<file path="config.mk">
export PLATFORM = ihp-sg13g2
export DESIGN_NAME = capture_sequencer
export DESIGN_NICKNAME = d
export VERILOG_FILES = /design/src/rtl/capture_pkg.sv /design/src/rtl/capture_addr_counter.sv /design/src/rtl/capture_sequencer.sv
export SDC_FILE = /design/constraint.sdc
export NUM_CORES = 1
export LEC_CHECK = 0
export ABC_AREA = 0
export BUFFER_PORTS_ARGS = -buffer_cell sg13g2_buf_2
export CORE_ASPECT_RATIO = 1.25
export CORE_MARGIN = 22
export CORE_UTILIZATION = 52
export CTS_CLUSTER_SIZE = 8
export DETAILED_ROUTE_END_ITERATION = 12
export PLACE_DENSITY = 0.81
export SLEW_MARGIN = 15
export SYNTH_ARGS = -nofsm -noshare
export SYNTH_HDL_FRONTEND = slang
export SYNTH_SLANG_ARGS = --single-unit
</file>
<file path="constraint.sdc">
create_clock -name CLK -period 1.2 [get_ports CLK]
set_input_delay 0.3 -clock CLK [delete_from_list [all_inputs] [get_ports CLK]]
set_output_delay 0.3 -clock CLK [all_outputs]
set_load 0.05 [all_outputs]
</file>
<file path="src/rtl/capture_pkg.sv">
// Shared definitions for the capture path: state encoding and default bus widths
// used by capture_sequencer, pattern_comparator and the capture RAM wrapper.
package capture_pkg;

   localparam int DATA_W_DEF = 16;
   localparam int ADDR_W_DEF = 4;

   // ST_ prefix keeps the literals from colliding with the DONE output port.
   typedef enum logic [1:0] {
      ST_IDLE    = 2'd0,
      ST_ARMED   = 2'd1,
      ST_CAPTURE = 2'd2,
      ST_DONE    = 2'd3
   } state_t;

   function automatic logic state_busy(input state_t s);
      return (s == ST_ARMED) || (s == ST_CAPTURE);
   endfunction

endpackage

</file>
<file path="src/rtl/capture_addr_counter.sv">
// Loadable up-counter for the capture window: drives the RAM write address and the
// words-written count, and flags terminal count when DEPTH words have been written.
module capture_addr_counter
   import capture_pkg::*;
#(
   parameter int ADDR_W = ADDR_W_DEF,
   parameter int DEPTH  = 16
) (
   input  logic              clk,
   input  logic              rst_n,
   input  logic              clr,
   input  logic              start,
   input  logic              step,
   output logic [ADDR_W-1:0] addr,
   output logic [ADDR_W:0]   cnt,
   output logic              tc
);

   localparam logic [ADDR_W:0] LAST = (ADDR_W+1)'(DEPTH);

   // The count always runs one ahead of the address, so the next address is the count itself.
   always_ff @(posedge clk) begin
      if (!rst_n) begin
         addr <= '0;
         cnt  <= '0;
      end else if (start) begin
         addr <= '0;
         cnt  <= (ADDR_W+1)'(1);
      end else if (step) begin
         addr <= cnt[ADDR_W-1:0];
         cnt  <= cnt + 1'b1;
      end else if (clr) begin
         cnt  <= '0;
      end
   end

   assign tc = (cnt == LAST);

endmodule

</file>
<file path="src/rtl/capture_sequencer.sv">
// Capture window controller: once armed, writes DEPTH bus words to the capture RAM on TRIG.
// Optional armed-wait timeout is built when CAPTURE_TIMEOUT_EN is defined.
module capture_sequencer
   import capture_pkg::*;
#(
   parameter int DATA_W         = DATA_W_DEF,
   parameter int ADDR_W         = ADDR_W_DEF,
   parameter int DEPTH          = 16,
   parameter int TIMEOUT_CYCLES = 1000
) (
   input  logic              CLK,
   input  logic              RST,
   input  logic              ARM,
   input  logic              ABORT,
   input  logic              ACK,
   input  logic              TRIG,
   input  logic [DATA_W-1:0] DBUS,
   output logic              MEM_WE,
   output logic [ADDR_W-1:0] MEM_ADDR,
   output logic [DATA_W-1:0] MEM_WDATA,
   output logic              BUSY,
   output logic              DONE,
   output logic              TIMEOUT,
   output logic [ADDR_W:0]   WORD_CNT
);

   if (DEPTH < 1 || DEPTH > (1 << ADDR_W)) begin : g_bad_depth
      $error("capture_sequencer: DEPTH out of range");
   end
   if (TIMEOUT_CYCLES < 1 || TIMEOUT_CYCLES > 65535) begin : g_bad_timeout
      $error("capture_sequencer: TIMEOUT_CYCLES out of range");
   end

   state_t state;
   logic   tc;
   logic   live;
   logic   cnt_clr;
   logic   cnt_start;
   logic   cnt_step;

   assign live      = RST && !ABORT;
   assign cnt_clr   = live && (state == ST_IDLE) && ARM;
   assign cnt_start = live && (state == ST_ARMED) && TRIG;
   assign cnt_step  = live && (state == ST_CAPTURE) && !tc;

   capture_addr_counter #(
      .ADDR_W (ADDR_W),
      .DEPTH  (DEPTH)
   ) u_addr_counter (
      .clk   (CLK),
      .rst_n (RST),
      .clr   (cnt_clr),
      .start (cnt_start),
      .step  (cnt_step),
      .addr  (MEM_ADDR),
      .cnt   (WORD_CNT),
      .tc    (tc)
   );

`ifdef CAPTURE_TIMEOUT_EN
   localparam logic [15:0] TMO_LAST = 16'(TIMEOUT_CYCLES - 1);
   logic [15:0] tmo_cnt;
   logic        timeout_q;
   assign TIMEOUT = timeout_q;
`else
   assign TIMEOUT = 1'b0;
`endif

   always_ff @(posedge CLK) begin
      if (!RST) begin
         state     <= ST_IDLE;
         MEM_WE    <= 1'b0;
         MEM_WDATA <= '0;
`ifdef CAPTURE_TIMEOUT_EN
         tmo_cnt   <= '0;
         timeout_q <= 1'b0;
`endif
      end else if (ABORT) begin
         state  <= ST_IDLE;
         MEM_WE <= 1'b0;
      end else begin
         case (state)
            ST_IDLE: begin
               MEM_WE <= 1'b0;
               if (ARM) begin
                  state <= ST_ARMED;
`ifdef CAPTURE_TIMEOUT_EN
                  tmo_cnt   <= '0;
                  timeout_q <= 1'b0;
`endif
               end
            end
            ST_ARMED: begin
               // A trigger on the expiry edge still wins and starts the capture.
               if (TRIG) begin
                  state     <= ST_CAPTURE;
                  MEM_WE    <= 1'b1;
                  MEM_WDATA <= DBUS;
               end
`ifdef CAPTURE_TIMEOUT_EN
               else if (tmo_cnt == TMO_LAST) begin
                  state     <= ST_IDLE;
                  timeout_q <= 1'b1;
               end else begin
                  tmo_cnt <= tmo_cnt + 16'd1;
               end
`endif
            end
            ST_CAPTURE: begin
               if (tc) begin
                  state  <= ST_DONE;
                  MEM_WE <= 1'b0;
               end else begin
                  MEM_WE    <= 1'b1;
                  MEM_WDATA <= DBUS;
               end
            end
            ST_DONE: begin
               MEM_WE <= 1'b0;
               if (ACK) begin
                  state <= ST_IDLE;
               end
            end
            default: begin
               state  <= ST_IDLE;
               MEM_WE <= 1'b0;
            end
         endcase
      end
   end

   assign BUSY = state_busy(state);
   assign DONE = (state == ST_DONE);

endmodule
</file>
After elaboration in Yosys (flattened, before gate mapping) --
Index checks and enable logic that the tools add are counted.
Storage, ports and cells: flip-flop bits (word level) 28, input port bits 22, output and inout bits 29, logic and storage cells 51
Cells by class: add/subtract/negate cells 1, eq/ne operators 9, mux-type cells 14, bitwise logic cells 2, reductions and logical operators 19
Operators by type and width (count):
- 16-bit 2-to-1 mux | 2
- 16-bit case mux with 2 select lines | 1
- 5-bit 2-to-1 mux | 2
- 2-bit inequality test (second input constant) | 5
- 2-bit 2-to-1 mux | 4
- 2-bit case mux with 4 select lines | 1
- 4-bit AND reduction | 2
- 1-bit logical AND | 7
- 2-bit OR reduction | 3
- 5-bit by 1-bit adder with 5-bit output (second input constant) | 1
- 5-bit equality test (second input constant) | 1
- 2-bit equality test (second input constant) | 2
- 2-bit nonzero test | 2
- 1-bit 2-to-1 mux | 3
- 1-bit case mux with 3 select lines | 1
- 3-bit nonzero test | 1
- 2-bit by 1-bit equality test with 1-bit output (second input constant) | 1
- 1-bit zero test | 2
- 2-bit zero test | 1
- 1-bit NOT | 2
- 1-bit logical OR | 1

Depth between registers and ports, before layout --
Gate-level depths: netlist (run 1).
depth in word-level cells 7, depth in mapped cells 7, mapped depth without buffers 4

Hierarchy --
A second synthesis (run 1) with hierarchy kept.
Second synthesis, totals: cells, all modules 149, area total of the unflattened synthesis 2708.8 µm²
By module, submodules not included:
- capture_sequencer | times used 1, cells each 99, area each 1874.2 µm², sequential area each 930.8 µm²
- capture_addr_counter | times used 1, cells each 50, area each 834.6 µm², sequential area each 440.9 µm²

Least setup slack after synthesis (run 1) --
No wires, ideal clock.
path kind reg-to-reg, start point register u_addr_counter.cnt[0], end point register MEM_WDATA[1], setup time 0.122 ns, arrival 1.117 ns, required time 1.078 ns, setup slack -0.039 ns, stages on the path, launching flop included 8, buffers on the path 3, clock period less this slack 1.239 ns, path through dfrbpq_1 -> nor3_2 -> and3_1 -> buf_8 -> o21ai_1 -> buf_8 -> buf_16 -> mux2_1
On the way: cells in the longest elaborated chain, start to end 3
RTL lines:
- start, declared | line capture_addr_counter.sv:15 | output logic [ADDR_W:0] cnt,
- start signal, assigned | line capture_addr_counter.sv:28 | cnt <= (ADDR_W+1)'(1);
- start signal, assigned | line capture_addr_counter.sv:31 | cnt <= cnt + 1'b1;
- 5-bit equality test | line capture_addr_counter.sv:37 | assign tc = (cnt == LAST);
- 2-bit inequality test (no line)
- 4-bit AND reduction (no line)
- end signal, assigned | line capture_sequencer.sv:73 | MEM_WDATA <= '0;
- end signal, assigned | line capture_sequencer.sv:98 | MEM_WDATA <= DBUS;
- end signal, assigned | line capture_sequencer.sv:115 | MEM_WDATA <= DBUS;
- end, declared | line capture_sequencer.sv:20 | output logic [DATA_W-1:0] MEM_WDATA,
Every way passes these cells. A chain may end at the register's enable or synchronous reset.

Final worst setup path (run 1) --
start point register state[0], end point output BUSY
On the way: cells in the longest elaborated chain, start to end 2, elaborated cells on any way between the ends 3, classes of those cells 2 x eq/ne; 1 x reduce/logical
RTL lines:
- start, declared | line capture_sequencer.sv:34 | state_t state;
- start signal, assigned | line capture_sequencer.sv:71 | state <= ST_IDLE;
- start signal, assigned | line capture_sequencer.sv:79 | state <= ST_IDLE;
- start signal, assigned | line capture_sequencer.sv:86 | state <= ST_ARMED;
- 2-bit by 1-bit equality test with 1-bit output / 2-bit equality test (equally long branches) | line capture_pkg.sv:17 | return (s == ST_ARMED) || (s == ST_CAPTURE);
- 1-bit logical OR (*) | line capture_pkg.sv:17
- end, declared | line capture_sequencer.sv:21 | output logic BUSY,
Mark *: on every way between the ends. The rest lies on a longest branch, timed or not.

==> metrics.yaml, run 1 <==
run_status: "finished clean"
detailed_place.area_um2: 3450
tap-cell-count: 0
overall_global_routing_resource_usage_pct: 5.49
actual_slew_at_the_worst_max_slew_pin_ns: 0.164
arrival_ns: 0.84
synth_common_cells: "sg13g2_and2_1, sg13g2_dfrbpq_1, sg13g2_mux2_1, sg13g2_o21ai_1"
synth_largest_area_cell: "sg13g2_dfrbpq_1"
root_buffer: "sg13g2_buf_4"
critPathCaptureType: "output pin"
power.switching_mw: 0.316
number_of_standard_cells_after_synthesis: 156
maxSlewViolCount: 0
holdCritPathClass: "primary input to flip-flop"
dp_worst_setup_slack_ns: -0.0224
design.portCount: 51
timing.clock.skew_ns: 0.00562
distinct_cells_synth: 28
cp-startpoint: "state[0]"
synth-seq-cells: 28
cts.clk_slew.worst_paths_ns: 0.05
most_common_cell_in_the_synthesized_netlist: "sg13g2_and2_1"
place.detailed.instances: 245
final_util_pct: 69.5
drv_cap: 0
clock_sink_count: 28
antenna_violations_before_repair: 0
via_per_inst: 4.87
min_path_cells: 3
layout-area-overhead-vs-synth_pct: 29.0
synth.yosys.seq_area_share_pct: 49.5
hold_path.startpoint: "RST"
grt_pass1_vias: 1277
final-instance-count-excl-fill: 255
r2r_setup_slack_ns: 0.18
critical_path_required_ns: 0.90
dr_total_vias: 1243
stdcell_area_um2: 3570
timing_worst_setup_path_type: "flip-flop to output pin"
clk_path_buf_depth: 2
hold_path_end: "u_addr_counter.cnt[0]"
grt_remaining_overflow: 0
rows: 21
clkPwrFrac_pct: 20.7
power.static_leakage_nw: 112
clock.fmax_mhz: 875
effective_utilization_at_floorplan_pct: 53.8
max_fanout_violation_count: 0
clk-insertion-delay-late_ns: 0.20
antenna_cells: 0
cts_tree: "done"
finalWorstPathRequiredPeriod_ns: 1.14
wire_length_of_the_first_global_routing_pass_um: 8290
irDropWorstVdd_v: 0.00317
critical_path.startpoint_type: "flip-flop"
placement.io_buffers: 49
comb_power_share_pct: 9.6
die_w_um: 109
synth_ff_type: "sg13g2_dfrbpq_1"
cellInternalPower_mw: 1.54
core_area_um2: 5140
cts-htree-levels: 2
drt_first_iter_violations: 34
final_worst_slack_ns: 0.0575
power_per_cell_area_nw_per_um2: 520
yosys-top-cells-area: "sg13g2_dfrbpq_1, sg13g2_and2_1, sg13g2_mux2_1"
worstReg2RegStart: "u_addr_counter.cnt[1]"
report.final.hold_viol_count: 0
setup_repair_after_global_routing_missed_its_margin: "false"
final.hold.worst_slack_ns: 0.291
synth.cell_area_um2: 2770
route.final.wire_length_um: 5330
slew_limit_headroom_pct: 93.5
critical_path_peak_fanout: 4
route.metal4.wl_um: 39
gp_congestion: 0.534
post_route_cells_drive_above_1_share_pct: 25.9
route.detailed.wl_per_inst_um: 20.9
die_h_um: 126
drtPass1Iterations: 4
fp.dieArea_um2: 13700
switching_share_pct: 17.0
yosys_warnings: 1
reg2reg_depth: 6
synth_top_area_share_pct: 49.5
synth.avg_cell_area_um2: 17.7
post-route-drc-count: 0
cts_buffers: 5
metal3_length_um: 2170
regToRegEndpoint: "MEM_WDATA[6]"
final_net_count: 276
grt_max_degree: 9
finalCritPeriodShare_pct: 95.2
timing.final.setup_violations: 0
route.antenna.remaining_nets: 0
hpwl_um: 4450
portion_of_total_power_attributed_to_sequential_cells_pct: 69.7
metal2Wirelength_um: 3110
-- worst max-delay path by stage --
stage	cells after the start	endpoint
2_1_floorplan	7	MEM_WDATA[1]
3_3_place_gp	5	MEM_WDATA[3]
3_5_place_dp	5	MEM_WDATA[6]
4_1_cts	5	MEM_WDATA[6]
5_1_grt	4	BUSY
6_report	4	BUSY
-- power groups by stage --
stage	logic, mW	clock network (mW)	registers, mW
3_3_place_gp	0.173	0	1.32
5_1_grt	0.192	0.424	1.30
4_1_cts	0.176	0.394	1.30
2_1_floorplan	0.0866	0	1.34
3_5_place_dp	0.175	0	1.32
6_report	0.178	0.385	1.30
-- metrics by stage --
| stage | TNS (ns) | power, mW |
|---|---|---|
| final | 0 | 1.86 |
| after global routing | 0 | 1.91 |
| after CTS | 0 | 1.87 |
| after global placement | -0.000700 | 1.49 |
| after floorplan | 0 | 1.43 |
| after detailed placement | -0.213 | 1.49 |
-- sequential cells by signal, summed over array words and instances (netlist names) --
signal / count
MEM_WDATA: 16
u_addr_counter.cnt: 5
u_addr_counter.addr: 4
state: 2
MEM_WE: 1
-- final cells by class --
class,instances,area (um^2)
Sequential cell,28,1380
Tie cell,29,210
Timing Repair Buffer,73,659
Inverter,6,34.5
Multi-Input combinational cell,111,1200
Clock buffer,8,94.3
Fill cell,288,1570
-- routing by layer --
| metal | share of wire (%) | up-vias | track usage [%] |
|---|---|---|---|
| Metal5 | 0 | - | 0 |
| Metal4 | 0.73 | 0 | 0 |
| Metal3 | 41 | 7 | 7.91 |
| Metal2 | 58 | 527 | 15.1 |
| Metal1 | - | 709 | - |
-- critical path, cell delays in order, from the launching register on --
cell and delay [ns]:
sg13g2_dfrbpq_2 0.21, sg13g2_buf_1 0.09, sg13g2_nor2b_1 0.13, sg13g2_nand2b_1 0.09, sg13g2_buf_4 0.13
-- logic make-up (layout without fill, tap and decap cells) --
kind of cell    after synthesis  in the layout  share of synthesized area (%)
buf+inv                      15             87                           6.75
flops                        28             28                           49.5
simple gates                 68             68                           22.5
compound gates               25             25                           8.84
mux                          18             18                           11.8
other cells                   2             29                          0.524
-- what timing repair did --
| action | 4_1_cts | 5_1_grt |
|---|---|---|
| setup buffers | 0 | 2 |
| endpoints found under the setup margin | 0 | 15 |
| hold buffers | 0 | 0 |
| gates resized for setup | 0 | 2 |
-- cells in the final DEF (no fill, tap or decap) --
master           instances
sg13g2_nand3b_1          1
sg13g2_buf_1            24
sg13g2_a21o_1            1
sg13g2_nand4_1           1
sg13g2_dfrbpq_1         24
sg13g2_buf_8             2
sg13g2_and2_1           36
sg13g2_nor2b_1           3
sg13g2_nand2b_2          2
sg13g2_inv_1             5
sg13g2_o21ai_1          12
sg13g2_nand2_1           8
sg13g2_nor3_1            2
sg13g2_nor2_1            4
sg13g2_buf_4             6
sg13g2_inv_2             1
sg13g2_a221oi_1          2
sg13g2_or2_1             4
sg13g2_nor2_2            1
sg13g2_nand2b_1          2
sg13g2_a21oi_1           8
sg13g2_tiehi            28
sg13g2_dfrbpq_2          4
sg13g2_a22oi_1           2
sg13g2_mux2_1           18
sg13g2_and3_1            1
sg13g2_tielo             1
sg13g2_nand3_1           2
sg13g2_nor3_2            1
sg13g2_buf_2            49
No activity file was read; power rests on OpenSTA's default activity.
==> inputs of run 2 (changes only) <==
Settings changed: CORE_UTILIZATION 52 to 47, PLACE_DENSITY 0.81 to 0.78, SYNTH_HIERARCHICAL from default to 1.
Clock period 1.2 ns to 1 ns, I/O delays scaled along.
==> run 2 against run 1 <==
Effect of this change:
- critical path depth is 3 higher
- cell count increased by 3.1%
- die area rose by 5.1%
- the run now ends with setup timing unresolved
- highest routed layer unchanged
- largest cell class unchanged
- setup slack worse by 0.17 ns
- register-to-register slack got worse by 0.29 ns
- clock skew is 0.0027 ns lower
- critical path type is now flip-flop to flip-flop
- via count down 2.2%
- non-clock buffer count is 16 higher
- total power increased by 17%
- sequential power grew 18%
==> metrics.yaml, run 2 <==
run_status: "complete, but fails checks"
failed_checks: "setup timing"
finalWorstPathRequiredPeriod_ns: 1.11
critical_path_required_ns: 1.08  # +0.18 ns
tap-cell-count: 0  # unchanged
overall_global_routing_resource_usage_pct: 5.49  # about the same
holdCritPathClass: "primary input to flip-flop"
worstReg2RegStart: "u_addr_counter/cnt[2]"
post-route-drc-count: 0  # unchanged
critical_path.startpoint_type: "flip-flop"
final.setup.tns_ns: -1.46  # -1.46 ns
post_route_cells_drive_above_1_share_pct: 34.6  # +8.7 points
synth.avg_cell_area_um2: 18.2  # +2.4%
r2r_setup_slack_ns: -0.11  # -0.29 ns
placement.io_buffers: 49  # unchanged
finalCritPeriodShare_pct: 111
drt_first_iter_violations: 51  # +50%
final.fill_count: 267  # -7.3%
metal3_length_um: 2200  # +1.2%
synth_top_area_share_pct: 50.6  # +1.1 points
wire_length_of_the_first_global_routing_pass_um: 8420  # +1.5%
fp.dieArea_um2: 14400  # +5.1%
report.final.hold_viol_count: 0  # unchanged
setup_repair_after_global_routing_missed_its_margin: "true"
drtPass1Iterations: 3  # -1
actual_slew_at_the_worst_max_slew_pin_ns: 0.257  # +0.0938 ns
grt_remaining_overflow: 0  # unchanged
cts_tree: "done"
synth_common_cells: "sg13g2_and2_1, sg13g2_dfrbpq_1, sg13g2_mux2_1, sg13g2_a21oi_1"
yosys-top-cells-area: "sg13g2_dfrbpq_1, sg13g2_mux2_1, sg13g2_and2_1"
route.metal4.wl_um: 26  # -33%
largest_register_ff_count: 16  # unchanged
totalPowerFinal_mw: 2.18  # +17%
grt_pass1_vias: 1301  # +1.9%
irDropWorstVdd_v: 0.00415  # +31%
maxSlewViolCount: 0  # unchanged
synth_largest_area_cell: "sg13g2_dfrbpq_1"
cts.clk_slew.worst_paths_ns: 0.05  # about the same
cp-startpoint: "u_addr_counter/cnt[2]"
hold_path_end: "MEM_WDATA[11]"
die_w_um: 112  # +2.4%
hold_path.startpoint: "DBUS[11]"
clk_path_buf_depth: 2  # unchanged
arrival_ns: 1.20  # +0.36 ns
final_util_pct: 69.0  # -0.47 points
clk-insertion-delay-late_ns: 0.20  # about the same
most_common_cell_in_the_synthesized_netlist: "sg13g2_and2_1"
reg2reg_depth: 7  # +1
min_path_cells: 3  # unchanged
top_signal_layer_used: "Metal4"
clock_sink_count: 28  # unchanged
clock.fmax_mhz: 899
mostFrequentLayoutCells: "sg13g2_buf_2, sg13g2_and2_1, sg13g2_buf_1, sg13g2_tiehi, sg13g2_dfrbpq_1"
grt_max_degree: 9  # unchanged
cts-htree-levels: 2  # unchanged
via_per_inst: 4.62  # -5.1%
synth-seq-cells: 28  # unchanged
route.antenna.remaining_nets: 0  # unchanged
synth.cell_area_um2: 2710  # -2.2%
power.static_leakage_nw: 138  # +23%
timing.clock.skew_ns: 0.00288  # -0.00274 ns
gp_congestion: 0.529  # -0.86%
dp_worst_setup_slack_ns: -0.142  # -0.120 ns
metal2Wirelength_um: 3360  # +7.9%
number_of_standard_cells_after_synthesis: 149  # -4.5%
regArea_um2: 1380  # +0.26%
cts_buffers: 5  # unchanged
multi_input_area_um2: 1230  # +2.6%
slew_limit_headroom_pct: 89.7  # -3.7 points
timing_worst_setup_path_type: "flip-flop to flip-flop"
top_regs: "MEM_WDATA: 16 flops, u_addr_counter/cnt: 5 flops, u_addr_counter/addr: 4 flops"
antenna_cells: 0  # unchanged
core_area_um2: 5630  # +9.4%
drv_cap: 0  # unchanged
root_buffer: "sg13g2_buf_4"
synth.yosys.seq_area_share_pct: 50.6  # +1.1 points
max_fanout_violation_count: 0  # unchanged
die_h_um: 129  # +2.6%
synth_ff_type: "sg13g2_dfrbpq_1"
regToRegEndpoint: "u_addr_counter/cnt[4]"
rows: 22  # +4.8%
power_per_cell_area_nw_per_um2: 561  # +7.8%
final_net_count: 284  # +2.9%
register_ranked_first_by_flip_flop_count: "MEM_WDATA"
layout-area-overhead-vs-synth_pct: 43.3
yosys_warnings: 4  # +3
final_common_cell: "sg13g2_buf_2"
critPathCaptureType: "flip-flop"
critical_path_peak_fanout: 2  # -2
route.final.wire_length_um: 5590  # +4.9%
distinct_cells_synth: 28  # unchanged
effective_utilization_at_floorplan_pct: 48.1  # -5.7 points
timing.final.setup_violations: 25  # +25
route.detailed.wl_per_inst_um: 21.2  # +1.7%
design.portCount: 51  # unchanged
final_worst_slack_ns: -0.113  # -0.170 ns
dr_total_vias: 1216  # -2.2%
antenna_violations_before_repair: 0  # unchanged
hpwl_um: 4390  # -1.5%
[run 2: layout make-up]
cell class / count / share of cell area, %
clock buffers: 8 / 2.43
inverters: 7 / 0.981
multi-input cells: 102 / 31.6
flip-flops and latches: 28 / 35.6
tie cells: 29 / 5.42
repair buffers: 89 / 24.0
[run 2: per-layer routing]
layer / up-vias / track usage [%]
Metal4: 0 / 0
Metal3: 6 / 7.73
Metal2: 500 / 15.3
Metal5: - / 0
Metal1: 710 / -
[run 2: cell families after synthesis]
| kind of cell | synth area share [%] |
|---|---|
| other cells | 0.804 |
| flops | 50.6 |
| simple gates | 22.8 |
| mux | 13.5 |
| xor+xnor | 1.61 |
| buf+inv | 6.10 |
| compound gates | 4.62 |
[run 2: worst max path at each step]
stage	depth (start not counted)	endpoint	slack, ns
4_1_cts	6	MEM_WDATA[6]	-0.09
5_1_grt	7	u_addr_counter/cnt[4]	-0.16
6_report	7	u_addr_counter/cnt[4]	-0.11
2_1_floorplan	6	u_addr_counter/cnt[4]	-0.18
3_3_place_gp	7	u_addr_counter/cnt[2]	-0.09
3_5_place_dp	7	u_addr_counter/cnt[4]	-0.14
[run 2: what timing repair did]
action / 4_1_cts / 5_1_grt
resized for setup: 24 / 13
setup endpoints to repair: 27 / 31
setup buffers: 10 / 1
pin swaps: 7 / 7
hold buffers: 0 / 0
[run 2: through the flow]
| stage | hold WS, ns | instances | cell area [um^2] |
|---|---|---|---|
| CTS | 0.296 | 264 | 3800 |
| finish | 0.301 | 263 | 3880 |
| floorplan | 0.329 | 175 | 2930 |
| global placement | 0.287 | 248 | 3510 |
| detailed placement | 0.294 | 248 | 3510 |
| global route | 0.296 | 263 | 3880 |
[run 2: worst max-delay path, cell delays in order (launching register included)]
cell and delay [ns]:
sg13g2_dfrbpq_2 0.20, sg13g2_nor4_2 0.04, sg13g2_and2_1 0.08, sg13g2_buf_2 0.08, sg13g2_nor4_2 0.16, sg13g2_and4_1 0.22, sg13g2_nand2_2 0.07, sg13g2_mux2_1 0.13
[run 2: power breakdown]
group	switching [mW]	internal (mW)
registers	0.00552	1.53
clock network	0.239	0.219
logic	0.0991	0.0863
